### config.mk
export PLATFORM = ihp-sg13g2
export DESIGN_NAME = dev_timer
export DESIGN_NICKNAME = d
export VERILOG_FILES = /design/src/rtl/dev_pkg.sv /design/src/rtl/dev_timer.sv
export SDC_FILE = /design/constraint.sdc
export NUM_CORES = 1
export LEC_CHECK = 0
export BUFFER_PORTS_ARGS = -buffer_cell sg13g2_buf_4
export CAP_MARGIN = 0
export CORE_MARGIN = 30
export CORE_UTILIZATION = 54
export DETAILED_ROUTE_END_ITERATION = 12
export PLACE_DENSITY_LB_ADDON = 0.25
export SYNTH_ARGS = -nofsm -noshare
export SYNTH_HDL_FRONTEND = slang
export SYNTH_SLANG_ARGS = --single-unit
### constraint.sdc
create_clock -name clk -period 1.6 [get_ports clk]
set_input_delay 0.08 -clock clk [delete_from_list [all_inputs] [get_ports clk]]
set_output_delay 0.08 -clock clk [all_outputs]
set_load 0.05 [all_outputs]
### src/rtl/dev_pkg.sv
// -----------------------------------------------------------------------------
// dev_pkg -- shared definitions for the dev_timer device.
//   * word offsets of the CTRL / PRESET / COUNT registers
//   * bit positions of the CTRL fields (Enable, Mode, IM)
//   * Mode encodings (one-shot vs. automatic reload)
//   * FSM state encoding
// -----------------------------------------------------------------------------
package dev_pkg;

  // Register word offsets (Addr = DEV_Addr[3:2])
  localparam logic [1:0] ADDR_CTRL   = 2'd0;
  localparam logic [1:0] ADDR_PRESET = 2'd1;
  localparam logic [1:0] ADDR_COUNT  = 2'd2;
  localparam logic [1:0] ADDR_RSVD   = 2'd3;

  // CTRL field positions
  localparam int CTRL_EN_BIT   = 0;
  localparam int CTRL_MODE_LSB = 1;
  localparam int CTRL_MODE_MSB = 2;
  localparam int CTRL_IM_BIT   = 3;

  // Mode encodings; anything other than MODE_RELOAD runs as one-shot
  localparam logic [1:0] MODE_ONESHOT = 2'd0;
  localparam logic [1:0] MODE_RELOAD  = 2'd1;

  typedef enum logic [1:0] {
    ST_IDLE = 2'd0,
    ST_LOAD = 2'd1,
    ST_CNT  = 2'd2,
    ST_INT  = 2'd3
  } state_e;

endpackage

### src/rtl/dev_timer.sv
// -----------------------------------------------------------------------------
// dev_timer -- memory-mapped down-counting timer with interrupt request.
//
// Ports:
//   clk      in   1  system clock, all state updates on the rising edge
//   reset    in   1  asynchronous active-low reset
//   Addr     in   2  register word offset (0 CTRL, 1 PRESET, 2 COUNT, 3 reserved)
//   WE       in   1  write enable
//   DataIn   in  32  write data
//   DataOut  out 32  combinational read data of the register selected by Addr
//   IRQ      out  1  registered interrupt request (IM & pending)
//
// Configuration macro: DEV_TIMER_IRQ_EN
//   defined   -> CTRL.IM is writable and IRQ follows IM & pending
//   undefined -> IRQ is tied low, CTRL.IM reads 0; FSM and COUNT unchanged
// -----------------------------------------------------------------------------
module dev_timer
  import dev_pkg::*;
(
  input  logic        clk,
  input  logic        reset,
  input  logic [1:0]  Addr,
  input  logic        WE,
  input  logic [31:0] DataIn,
  output logic [31:0] DataOut,
  output logic        IRQ
);

  logic        en_q, en_d;
  logic [1:0]  mode_q, mode_d;
  logic        im_q, im_d;
  logic [31:0] preset_q, preset_d;
  logic [31:0] count_q, count_d;
  logic        pending_q, pending_d;
  logic        irq_q, irq_d;
  state_e      state_q, state_d;

  logic        wr_ctrl;
  logic        wr_preset;
  logic        expire;

  assign wr_ctrl   = WE && (Addr == ADDR_CTRL);
  assign wr_preset = WE && (Addr == ADDR_PRESET);
  // Terminal count: COUNT<=1 also covers PRESET=0, which then behaves as 1
  assign expire    = (state_q == ST_CNT) && en_q && (count_q <= 32'd1);

  always_comb begin
    en_d      = en_q;
    mode_d    = mode_q;
    im_d      = im_q;
    preset_d  = preset_q;
    count_d   = count_q;
    pending_d = pending_q;
    state_d   = state_q;

    unique case (state_q)
      ST_IDLE: begin
        if (en_q) state_d = ST_LOAD;
      end
      ST_LOAD: begin
        count_d = preset_q;
        state_d = ST_CNT;
      end
      ST_CNT: begin
        if (!en_q) begin
          state_d = ST_IDLE;
        end else if (count_q > 32'd1) begin
          count_d = count_q - 32'd1;
        end else begin
          count_d = 32'd0;
          state_d = ST_INT;
        end
      end
      ST_INT: begin
        state_d = ST_IDLE;
        if (mode_q == MODE_RELOAD) begin
          // Reload mode: pending lives for the INT cycle only
          pending_d = 1'b0;
        end else begin
          en_d = 1'b0;
        end
      end
      default: state_d = ST_IDLE;
    endcase

    // Bus writes come after the FSM so a CTRL write overrides the
    // one-shot Enable clear landing in the same cycle.
    if (wr_ctrl) begin
      en_d   = DataIn[CTRL_EN_BIT];
      mode_d = DataIn[CTRL_MODE_MSB:CTRL_MODE_LSB];
`ifdef DEV_TIMER_IRQ_EN
      im_d   = DataIn[CTRL_IM_BIT];
`endif
    end
    if (wr_preset) preset_d = DataIn;

    // A CTRL/PRESET write acknowledges pending; a fresh expiry in the same
    // cycle is a newer event and wins.
    if (wr_ctrl || wr_preset) pending_d = 1'b0;
    if (expire)               pending_d = 1'b1;

    // IRQ is registered from the next-state values so it rises on the
    // same edge that enters INT.
`ifdef DEV_TIMER_IRQ_EN
    irq_d = im_d & pending_d;
`else
    irq_d = 1'b0;
`endif
  end

  always_ff @(posedge clk or negedge reset) begin
    if (!reset) begin
      en_q      <= 1'b0;
      mode_q    <= MODE_ONESHOT;
      im_q      <= 1'b0;
      preset_q  <= 32'd0;
      count_q   <= 32'd0;
      pending_q <= 1'b0;
      irq_q     <= 1'b0;
      state_q   <= ST_IDLE;
    end else begin
      en_q      <= en_d;
      mode_q    <= mode_d;
      im_q      <= im_d;
      preset_q  <= preset_d;
      count_q   <= count_d;
      pending_q <= pending_d;
      irq_q     <= irq_d;
      state_q   <= state_d;
    end
  end

  always_comb begin
    DataOut = 32'd0;
    unique case (Addr)
      ADDR_CTRL:   DataOut = {28'd0, im_q, mode_q, en_q};
      ADDR_PRESET: DataOut = preset_q;
      ADDR_COUNT:  DataOut = count_q;
      ADDR_RSVD:   DataOut = 32'd0;
      default:     DataOut = 32'd0;
    endcase
  end

  assign IRQ = irq_q;

endmodule
==> results of run 1 <==
-- metal layers --
metal | up-vias | track usage | wire length (um)
Metal3 | 126 | 0.1189 | 7598
Metal4 | 4 | 0.0009952 | 630
Metal2 | 1827 | 0.1810 | 8492
Metal1 | 1985 | - | -
Metal5 | - | 0 | 5
-- per-stage QoR --
stage	total power, mW	std cells	utilization	setup WS, ps	hold slack [ps]
after CTS	6.837	610	0.7155	75.47	12.78
final	6.850	610	0.7163	100.5	32.65
after global routing	7.194	610	0.7163	2.017	34.30
after detailed placement	5.502	549	0.6406	95.69	248.2
after global placement	5.422	549	0.6406	202.2	245.1
after floorplan	4.833	458	-	331.1	175.6
-- final timing paths --
path                                end  slack, ps
min in group asynchronous    count_q[7]        340
setup reg to reg            count_q[21]        100
max in group asynchronous  preset_q[17]        720
hold reg to reg             count_q[19]        320
hold / removal                     en_q         30
setup / recovery            count_q[21]        100
-- synthesized netlist by cell type, types with 4 or more instances --
cell type	instances	area share
buf_4	11	0.022
dfrbpq_1	69	0.46
a21oi_1	9	0.011
nor2_1	7	0.0069
a22oi_1	38	0.056
inv_1	39	0.029
nand2_1	32	0.031
nor4_1	7	0.010
mux2_1	36	0.088
nand3_1	53	0.065
buf_2	13	0.016
nand4_1	17	0.025
and3_1	4	0.0069
nor3_1	10	0.012
and2_1	6	0.0074
nand3b_1	9	0.015
or4_1	5	0.0098
nor4_2	7	0.021
nand2b_1	9	0.011
a221oi_1	6	0.012
buf_1	25	0.025
o21ai_1	23	0.028
nor2b_1	11	0.013
-- state kept, by name (all words and copies together) (netlist names) --
| name | count |
|---|---|
| en_q | 1 |
| count_q | 32 |
| state_q | 2 |
| mode_q | 2 |
| preset_q | 32 |
-- critical path: stages (launching register included) --
cell and delay, ps:
dfrbpq_1 240, nor4_1 250, and4_1 300, a21oi_2 150
buf_2 140, buf_2 120, nand3_1 50, nand4_1 110
-- power by group through the flow --
stage / logic [mW] / clock network (mW) / registers, mW
after floorplan: 1.62 / 0 / 3.21
after global placement: 2.04 / 0 / 3.38
after detailed placement: 2.10 / 0 / 3.40
after CTS: 2.17 / 1.29 / 3.38
after global routing: 2.39 / 1.37 / 3.43
final: 2.18 / 1.28 / 3.38
-- cell families (layout without fill, tap and decap cells) --
kind of cell | Yosys count | in the layout
and+or+nand+nor | 184 | 184
buffers and inverters | 89 | 241
AOI/OAI and AO/OA | 79 | 79
DFF | 69 | 69
muxes | 36 | 36
other | 1 | 1
-- repair_timing --
| action | in CTS | in global routing |
|---|---|---|
| hold buffers | 33 | 0 |
| setup endpoints to repair | 0 | 5 |
| resized for setup | 0 | 1 |
| hold endpoints to repair | 38 | 0 |
-- area by class of cell --
| type | instances | area (um^2) |
|---|---|---|
| clock buffer | 17 | 391.9 |
| clock inverter | 11 | 59.88 |
| fill | 633 | 3752 |
| tie | 1 | 7.258 |
| multi-input combinational | 299 | 3331 |
| inverter | 39 | 212.3 |
| sequential | 69 | 3380 |
| timing repair buffer | 174 | 2092 |
==> results.sh, run 1 <==
export IMPL_min_period_over_period=0.9372
export IMPL_first_iter_violations=249
export IMPL_synth_nets=495
export IMPL_comb_power_share=0.319
export IMPL_area_delta_synth_final_pct=27.99
export IMPL_antenna_found_initial=0
export IMPL_muxShareOfSynthArea=0.08825
export IMPL_hold_violations=0
export IMPL_cp_end_kind="flip-flop"
export IMPL_top_level_ports=70
export IMPL_switching_share=0.3120
export IMPL_finalSetupTns_ps=0
export IMPL_cts_tree="done"
export IMPL_start_kind="flip-flop"
export IMPL_rsz0062_at_grt="no"
export IMPL_synth_seq_cells=69
export IMPL_htree_num_levels=4
export IMPL_netlist_area_um2=7403
export IMPL_finalSetupViolCount=0
export IMPL_initial_core_util=0.5597
export IMPL_path_clk_slew_ps=30
export IMPL_place_area_um2=8473
export IMPL_cap_violations=0
export IMPL_post_cts_setup_buffer_count=0
export IMPL_crit_path_max_fanout=8
export IMPL_dr_pass1_iters=4
export IMPL_drc=0
export IMPL_slew_headroom=0.8800
export IMPL_synth_cells=458
export IMPL_drv_fanout=1
export IMPL_final_cell_mix="buf_4, dfrbpq_1, buf_1"
export IMPL_crit_start="count_q[9]"
export IMPL_clk_insertion_delay_late_ps=340
export IMPL_synthFlopType="dfrbpq_1"
export IMPL_grt_ovfl_total=0
export IMPL_worst_ir_drop_vdd_mv=14.18
export IMPL_yosysWarningCount=1
export IMPL_fp_dieH_um=177.1
export IMPL_dieArea_um2=31360
export IMPL_power_density_nw_per_um2=722.9
export IMPL_synthSimpleGateAreaFrac=0.2481
export IMPL_grt_pass1_vias=4006
export IMPL_synth_xor_area_frac=0
export IMPL_drv_slew=0
export IMPL_vias=3942
export IMPL_seqPwrFrac=0.494
export IMPL_grt_max_degree=17
export IMPL_portBuffers=68
export IMPL_dpl_hpwl_um=12860
export IMPL_path_class="reg2reg"
export IMPL_min_from="WE"
export IMPL_period_needed_ps=1499
export IMPL_tapcell_inserted=0
export IMPL_p_leak_nw=304.2
export IMPL_grt_pass1_wl_um=26580
export IMPL_antennaDiodeCount=0
export IMPL_layout_commonest_cell="buf_4"
export IMPL_violations="max-fanout violations"
export IMPL_hold_class="in2reg"
export IMPL_wl_um=16730
export IMPL_reg2reg_from="count_q[9]"
export IMPL_grtUsageTotal=0.07354
export IMPL_die_w_um=177.1
export IMPL_synth_comb_area_leader="simple AND/OR/NAND/NOR gates"
export IMPL_syn_avg_cell_area_um2=16.16
export IMPL_synth_compound_area_frac=0.1121
export IMPL_p_switching_mw=2.137
export IMPL_reg2regPathDepth=7
export IMPL_status="complete, but fails checks"
export IMPL_clock_root_buffer="buf_4"
export IMPL_cts_made_buffers=17
export IMPL_cp_arrival_ps=1700
export IMPL_gp_congestion=0.5185
export IMPL_ys_types=32
export IMPL_cts_sink_count=69
export IMPL_drive_gt1_frac=0.1738
export IMPL_final_nets=638
export IMPL_clockBufferDepth=2
export IMPL_tightestPinTransition_ps=300.8
export IMPL_finClkSkew_ps=6.126
export IMPL_core_um2=13230
export IMPL_clock_fmax_ghz=0.6669
export IMPL_intPower_mw=4.713
export IMPL_hold_depth=5
export IMPL_final_cell_area_um2=9475
export IMPL_avgRoutedWirePerCell_um=27.42
export IMPL_ant_nets=0
export IMPL_row_count=30
export IMPL_ys_seq_area_frac=0.4567
export IMPL_cp_data_required_time_ps=1800
export IMPL_via_per_inst=6.462
export IMPL_pwr_share_clk=0.187
Power figures use the tool's default switching activity.
==> inputs of run 2 (changes only) <==
--- a/config.mk
+++ b/config.mk
@@ -6,11 +6,13 @@
 export NUM_CORES = 1
 export LEC_CHECK = 0
 export BUFFER_PORTS_ARGS = -buffer_cell sg13g2_buf_4
-export CAP_MARGIN = 0
+export CAP_MARGIN = 20
 export CORE_MARGIN = 30
 export CORE_UTILIZATION = 54
 export DETAILED_ROUTE_END_ITERATION = 12
+export HOLD_SLACK_MARGIN = 0.15
 export PLACE_DENSITY_LB_ADDON = 0.25
 export SYNTH_ARGS = -nofsm -noshare
 export SYNTH_HDL_FRONTEND = slang
 export SYNTH_SLANG_ARGS = --single-unit
+export TNS_END_PERCENT = 10
==> run 2 against run 1 <==
The run still ends with max-fanout violations unresolved. Flip-flop and latch count did not move. First-iteration DRC count rose by 8.0%. Final area up 0.86%. Die area stayed put. Sequential power hardly changed. Power rose by 0.11%. Non-clock buffer count is 5 higher. Worst hold slack improved by 280 ps. Critical path type unchanged. Largest cell class unchanged.
==> results.sh, run 2 (same netlist as run 1, synthesis figures left out) <==
export IMPL_drv_slew=0
export IMPL_hold_class="in2reg"
export IMPL_row_count=30
export IMPL_final_cell_mix="buf_4, dfrbpq_1, buf_1"
export IMPL_hold_violations=0
export IMPL_grt_pass1_wl_um=26840
export IMPL_clockBufferDepth=2
export IMPL_path_clk_slew_ps=30
export IMPL_finalSetupViolCount=0
export IMPL_cpPeakStageDelay_ps=300
export IMPL_antenna_found_initial=0
export IMPL_finalSetupTns_ps=0
export IMPL_portBuffers=68
export IMPL_slew_headroom=0.8818
export IMPL_grt_pass1_vias=4025
export IMPL_path_class="reg2reg"
export IMPL_vias=3951
export IMPL_antennaDiodeCount=0
export IMPL_cp_arrival_ps=1690
export IMPL_cp_end_kind="flip-flop"
export IMPL_htree_num_levels=4
export IMPL_clock_fmax_ghz=0.6702
export IMPL_cp_slowest_cell="nor4_1"
export IMPL_top_regs="count_q: 32 flops, preset_q: 32 flops"
export IMPL_ant_nets=0
export IMPL_hold_depth=3
export IMPL_path_cells="nor4_1 > and4_1 > a21oi_2 > buf_2 > buf_2 > nand3b_1 > nand4_1"
export IMPL_dieArea_um2=31360
export IMPL_final_nets=643
export IMPL_clock_root_buffer="buf_4"
export IMPL_violations="max-fanout violations"
export IMPL_tightestPinTransition_ps=296.3
export IMPL_power_density_nw_per_um2=717.5
export IMPL_drc=0
export IMPL_avgRoutedWirePerCell_um=27.54
export IMPL_first_iter_violations=269
export IMPL_dr_pass1_iters=4
export IMPL_cap_violations=0
export IMPL_core_um2=13230
export IMPL_grtUsageTotal=0.07436
export IMPL_grt_max_degree=17
export IMPL_clk_insertion_delay_late_ps=340
export IMPL_drv_fanout=1
export IMPL_crit_top_cell="buf_2"
export IMPL_rsz0062_at_grt="no"
export IMPL_tapcell_inserted=0
export IMPL_wl_um=16940
export IMPL_cp_data_required_time_ps=1800
export IMPL_die_w_um=177.1
export IMPL_cts_made_buffers=17
export IMPL_via_per_inst=6.424
export IMPL_fp_dieH_um=177.1
export IMPL_finClkSkew_ps=7.232
export IMPL_cts_tree="done"
export IMPL_p_leak_nw=301.4
export IMPL_dpl_hpwl_um=12860
export IMPL_grt_ovfl_total=0
export IMPL_area_delta_synth_final_pct=29.09
export IMPL_worst_ir_drop_vdd_mv=14.15
export IMPL_final_util=0.7225
export IMPL_reg2regPathDepth=7
export IMPL_initial_core_util=0.5597
export IMPL_crit_path_max_fanout=8
export IMPL_top_level_ports=70
export IMPL_period_needed_ps=1492
export IMPL_cts_sink_count=69
export IMPL_status="complete, but fails checks"
export IMPL_gp_congestion=0.5185
export IMPL_start_kind="flip-flop"
export IMPL_layout_commonest_cell="buf_4"
export IMPL_min_period_over_period=0.9325
export IMPL_fin_hold_ws_ps=316.6
export IMPL_drive_gt1_frac=0.1724
## run 2: layout make-up
class	instances	area [um^2]
Tie cell	1	7.258
Clock inverter	11	59.88
Clock buffer	17	391.9
Inverter	39	212.3
Timing Repair Buffer	179	2174
Multi-Input combinational cell	299	3331
Fill cell	625	3671
Sequential cell	69	3380
## run 2: final timing paths
kind                             start      endpoint  slack [ps]
hold reg to reg            count_q[19]   count_q[19]         320
hold / removal              DataIn[28]  preset_q[28]         320
setup / recovery           count_q[18]   count_q[21]         110
max in group asynchronous        reset   count_q[23]         710
min in group asynchronous        reset    count_q[7]         340
setup reg to reg           count_q[18]   count_q[21]         110
## run 2: critical path: cells and delay by family (launching register included)
kind                   cells  cell delay (ps)
buffers and inverters      2              260
AOI/OAI and AO/OA          1              140
DFF                        1              220
and+or+nand+nor            4              750
## run 2: per-stage QoR
stage                     setup slack (ps)  std cells  cell area, um^2  power, mW
final                                108.0        615             9556      6.857
after global routing                 2.017        615             9556      7.212
after CTS                            75.47        615             9546      6.854
after detailed placement             95.69        549             8473      5.502
after global placement               202.2        549             8473      5.422
after floorplan                      331.1        458             7403      4.833
## run 2: routing by layer
metal | GRT usage | part of all wire | vias up | routed length (um)
Metal1 | - | - | 1991 | -
Metal5 | 0 | 0.0014 | - | 24
Metal3 | 0.1188 | 0.45 | 138 | 7602
Metal4 | 0.0009952 | 0.050 | 5 | 839
Metal2 | 0.1848 | 0.50 | 1817 | 8470
## run 2: where the power goes
part	internal (mW)	switching, mW
combinational	0.931	1.26
sequential	3.02	0.361
clock	0.774	0.503
total	4.73	2.13
## run 2: repair_timing
action | in CTS | in global routing
hold endpoints to repair | 40 | 0
resized for setup | 0 | 1
hold buffers | 38 | 0
setup endpoints to repair | 0 | 5
setup buffers | 0 | 0
==> inputs of run 3 (changes only) <==
--- a/config.mk
+++ b/config.mk
@@ -11,7 +11,7 @@
 export CORE_UTILIZATION = 54
 export DETAILED_ROUTE_END_ITERATION = 12
 export HOLD_SLACK_MARGIN = 0.15
-export PLACE_DENSITY_LB_ADDON = 0.25
+export PLACE_DENSITY = 0.79
 export SYNTH_ARGS = -nofsm -noshare
 export SYNTH_HDL_FRONTEND = slang
 export SYNTH_SLANG_ARGS = --single-unit
==> constraint.sdc (replaced) <==
create_clock -name clk -period 1.6 [get_ports clk]
set_input_delay 0.48 -clock clk [delete_from_list [all_inputs] [get_ports clk]]
set_output_delay 0.48 -clock clk [all_outputs]
set_load 0.05 [all_outputs]
==> run 3 against run 2 <==
The run still ends with max-fanout violations unresolved. Clock power about the same. First-iteration DRC count down 33%. Worst hold slack worse by 9.5 ps. Core utilization increased by 0.37 points. Final area rose by 0.51%. Power increased by 0.96%. Clock skew is 3.1 ps higher. Sequential power about the same. Routed wire length down 5.3%. Non-clock buffer count down 33.
==> results.sh, run 3 (same netlist as run 1, synthesis figures left out) <==
export IMPL_status="complete, but fails checks"
export IMPL_violations="max-fanout violations"
export IMPL_cp_data_required_time_ps=1120
export IMPL_layout_commonest_cell="dfrbpq_1"
export IMPL_antenna_found_initial=0
export IMPL_initial_core_util=0.5597
export IMPL_clk_insertion_delay_late_ps=340
export IMPL_first_iter_violations=181
export IMPL_finalSetupViolCount=0
export IMPL_min_period_over_period=0.9856
export IMPL_wl_um=16040
export IMPL_place_area_um2=8644
export IMPL_grt_pass1_vias=3889
export IMPL_fillCellCount=600
export IMPL_portBuffers=68
export IMPL_grt_ovfl_total=0
export IMPL_clock_root_buffer="buf_4"
export IMPL_core_um2=13230
export IMPL_slew_headroom=0.8689
export IMPL_top_level_ports=70
export IMPL_grt_max_degree=17
export IMPL_cap_violations=0
export IMPL_hold_violations=0
export IMPL_drv_slew=0
export IMPL_cts_made_buffers=17
export IMPL_gp_congestion=0.5123
export IMPL_path_clk_slew_ps=30
export IMPL_antennaDiodeCount=0
export IMPL_clock_fmax_ghz=0.6341
export IMPL_cts_sink_count=69
export IMPL_final_nets=610
export IMPL_vias=3776
export IMPL_period_needed_ps=1577
export IMPL_htree_num_levels=4
export IMPL_drv_fanout=1
export IMPL_fp_dieH_um=177.1
export IMPL_tapcell_inserted=0
export IMPL_p_total_mw=6.923
export IMPL_fin_hold_ws_ps=307.2
export IMPL_cp_end_kind="primary output"
export IMPL_final_cell_mix="dfrbpq_1, nand3_1, buf_8"
export IMPL_top_regs="count_q: 32 flops, preset_q: 32 flops"
export IMPL_dpl_hpwl_um=12450
export IMPL_ant_nets=0
export IMPL_dr_pass1_iters=4
export IMPL_tightestPinTransition_ps=328.6
export IMPL_grt_pass1_wl_um=24910
export IMPL_finClkSkew_ps=10.30
export IMPL_grtUsageTotal=0.06857
export IMPL_crit_path_max_fanout=5
export IMPL_clockBufferDepth=2
export IMPL_p_leak_nw=311.5
export IMPL_cts_tree="done"
export IMPL_power_density_nw_per_um2=720.7
export IMPL_path_class="in2out"
export IMPL_fin_cells=582
export IMPL_drc=0
export IMPL_via_per_inst=6.488
export IMPL_finalSetupTns_ps=0
export IMPL_cts_hold_buf=0
export IMPL_final_cell_area_um2=9605
export IMPL_area_delta_synth_final_pct=29.75
export IMPL_rsz0062_at_grt="yes"
export IMPL_dieArea_um2=31360
export IMPL_drive_gt1_frac=0.2680
export IMPL_start_kind="primary input"
export IMPL_worst_ir_drop_vdd_mv=10.40
export IMPL_cp_arrival_ps=1100
export IMPL_row_count=30
export IMPL_die_w_um=177.1
export IMPL_avgRoutedWirePerCell_um=27.56
export IMPL_dpl_cell_count=549
export IMPL_hold_class="in2reg"
-- run 3: cell count changes in the layout (fill, tap and decap cells not counted) --
| cell | before | now |
|---|---|---|
| buf_8 | 17 | 51 |
| dlygate4sd3_1 | 38 | 0 |
| buf_2 | 7 | 14 |
| nor2b_2 | 0 | 2 |
| buf_16 | 0 | 5 |
| inv_1 | 50 | 23 |
| inv_2 | 0 | 27 |
| buf_4 | 70 | 45 |
| nor2b_1 | 11 | 9 |
| buf_1 | 64 | 48 |
-- run 3: final timing paths --
| kind | startpoint | to | slack [ps] | depth (start not counted) |
|---|---|---|---|---|
| worst min-delay path | DataIn[0] | en_q | 310 | 3 |
| worst max register to register | count_q[17] | count_q[16] | 130 | 7 |
| worst max-delay path | Addr[1] | DataOut[31] | 20 | 7 |
| max in group asynchronous | reset | preset_q[18] | 860 | 3 |
| worst min register to register | preset_q[27] | preset_q[27] | 330 | 1 |
| min in group asynchronous | reset | mode_q[1] | 360 | 1 |
-- run 3: per-stage QoR --
stage	util	setup WS [ps]
after floorplan	-	-2.800
after global placement	0.6535	-34.63
after detailed placement	0.6535	-88.51
after CTS	0.7044	-20.22
after global routing	0.7262	-40.17
final	0.7262	23.03
-- run 3: power breakdown --
part,switching (mW),internal [mW]
registers,0.386,3.02
logic,1.24,1.00
clock network,0.497,0.774
-- run 3: final cells by class --
class,count,area [um^2],share of cell area
tie,1,7.258,0.0007556
timing repair buffer,146,2166,0.2255
clock buffer,17,391.9,0.04080
clock inverter,11,59.88,0.006233
sequential,69,3380,0.3519
multi-input combinational,299,3338,0.3476
inverter,39,261.3,0.02720
-- run 3: repair_timing --
item / CTS / global route
cloned: 0 / 0
gates resized for setup: 20 / 26
pin swaps: 0 / 3
setup endpoints to repair: 26 / 43
hold endpoints to repair: 0 / 0
setup buffers: 5 / 0
-- run 3: layer usage --
| metal | GRT usage | part of all wire | wire (um) | vias to the layer above |
|---|---|---|---|---|
| Metal1 | - | - | - | 1929 |
| Metal2 | 0.1689 | 0.52 | 8289 | 1735 |
| Metal4 | 0 | 0.036 | 578 | 3 |
| Metal5 | 0 | 0.0011 | 18 | - |
| Metal3 | 0.1115 | 0.45 | 7153 | 109 |
-- run 3: worst max-delay path, cell delays in order --
cell	delay, ps
buf_16	50
nor2b_2	140
buf_8	110
buf_1	70
a22oi_1	80
inv_1	70
buf_8	100
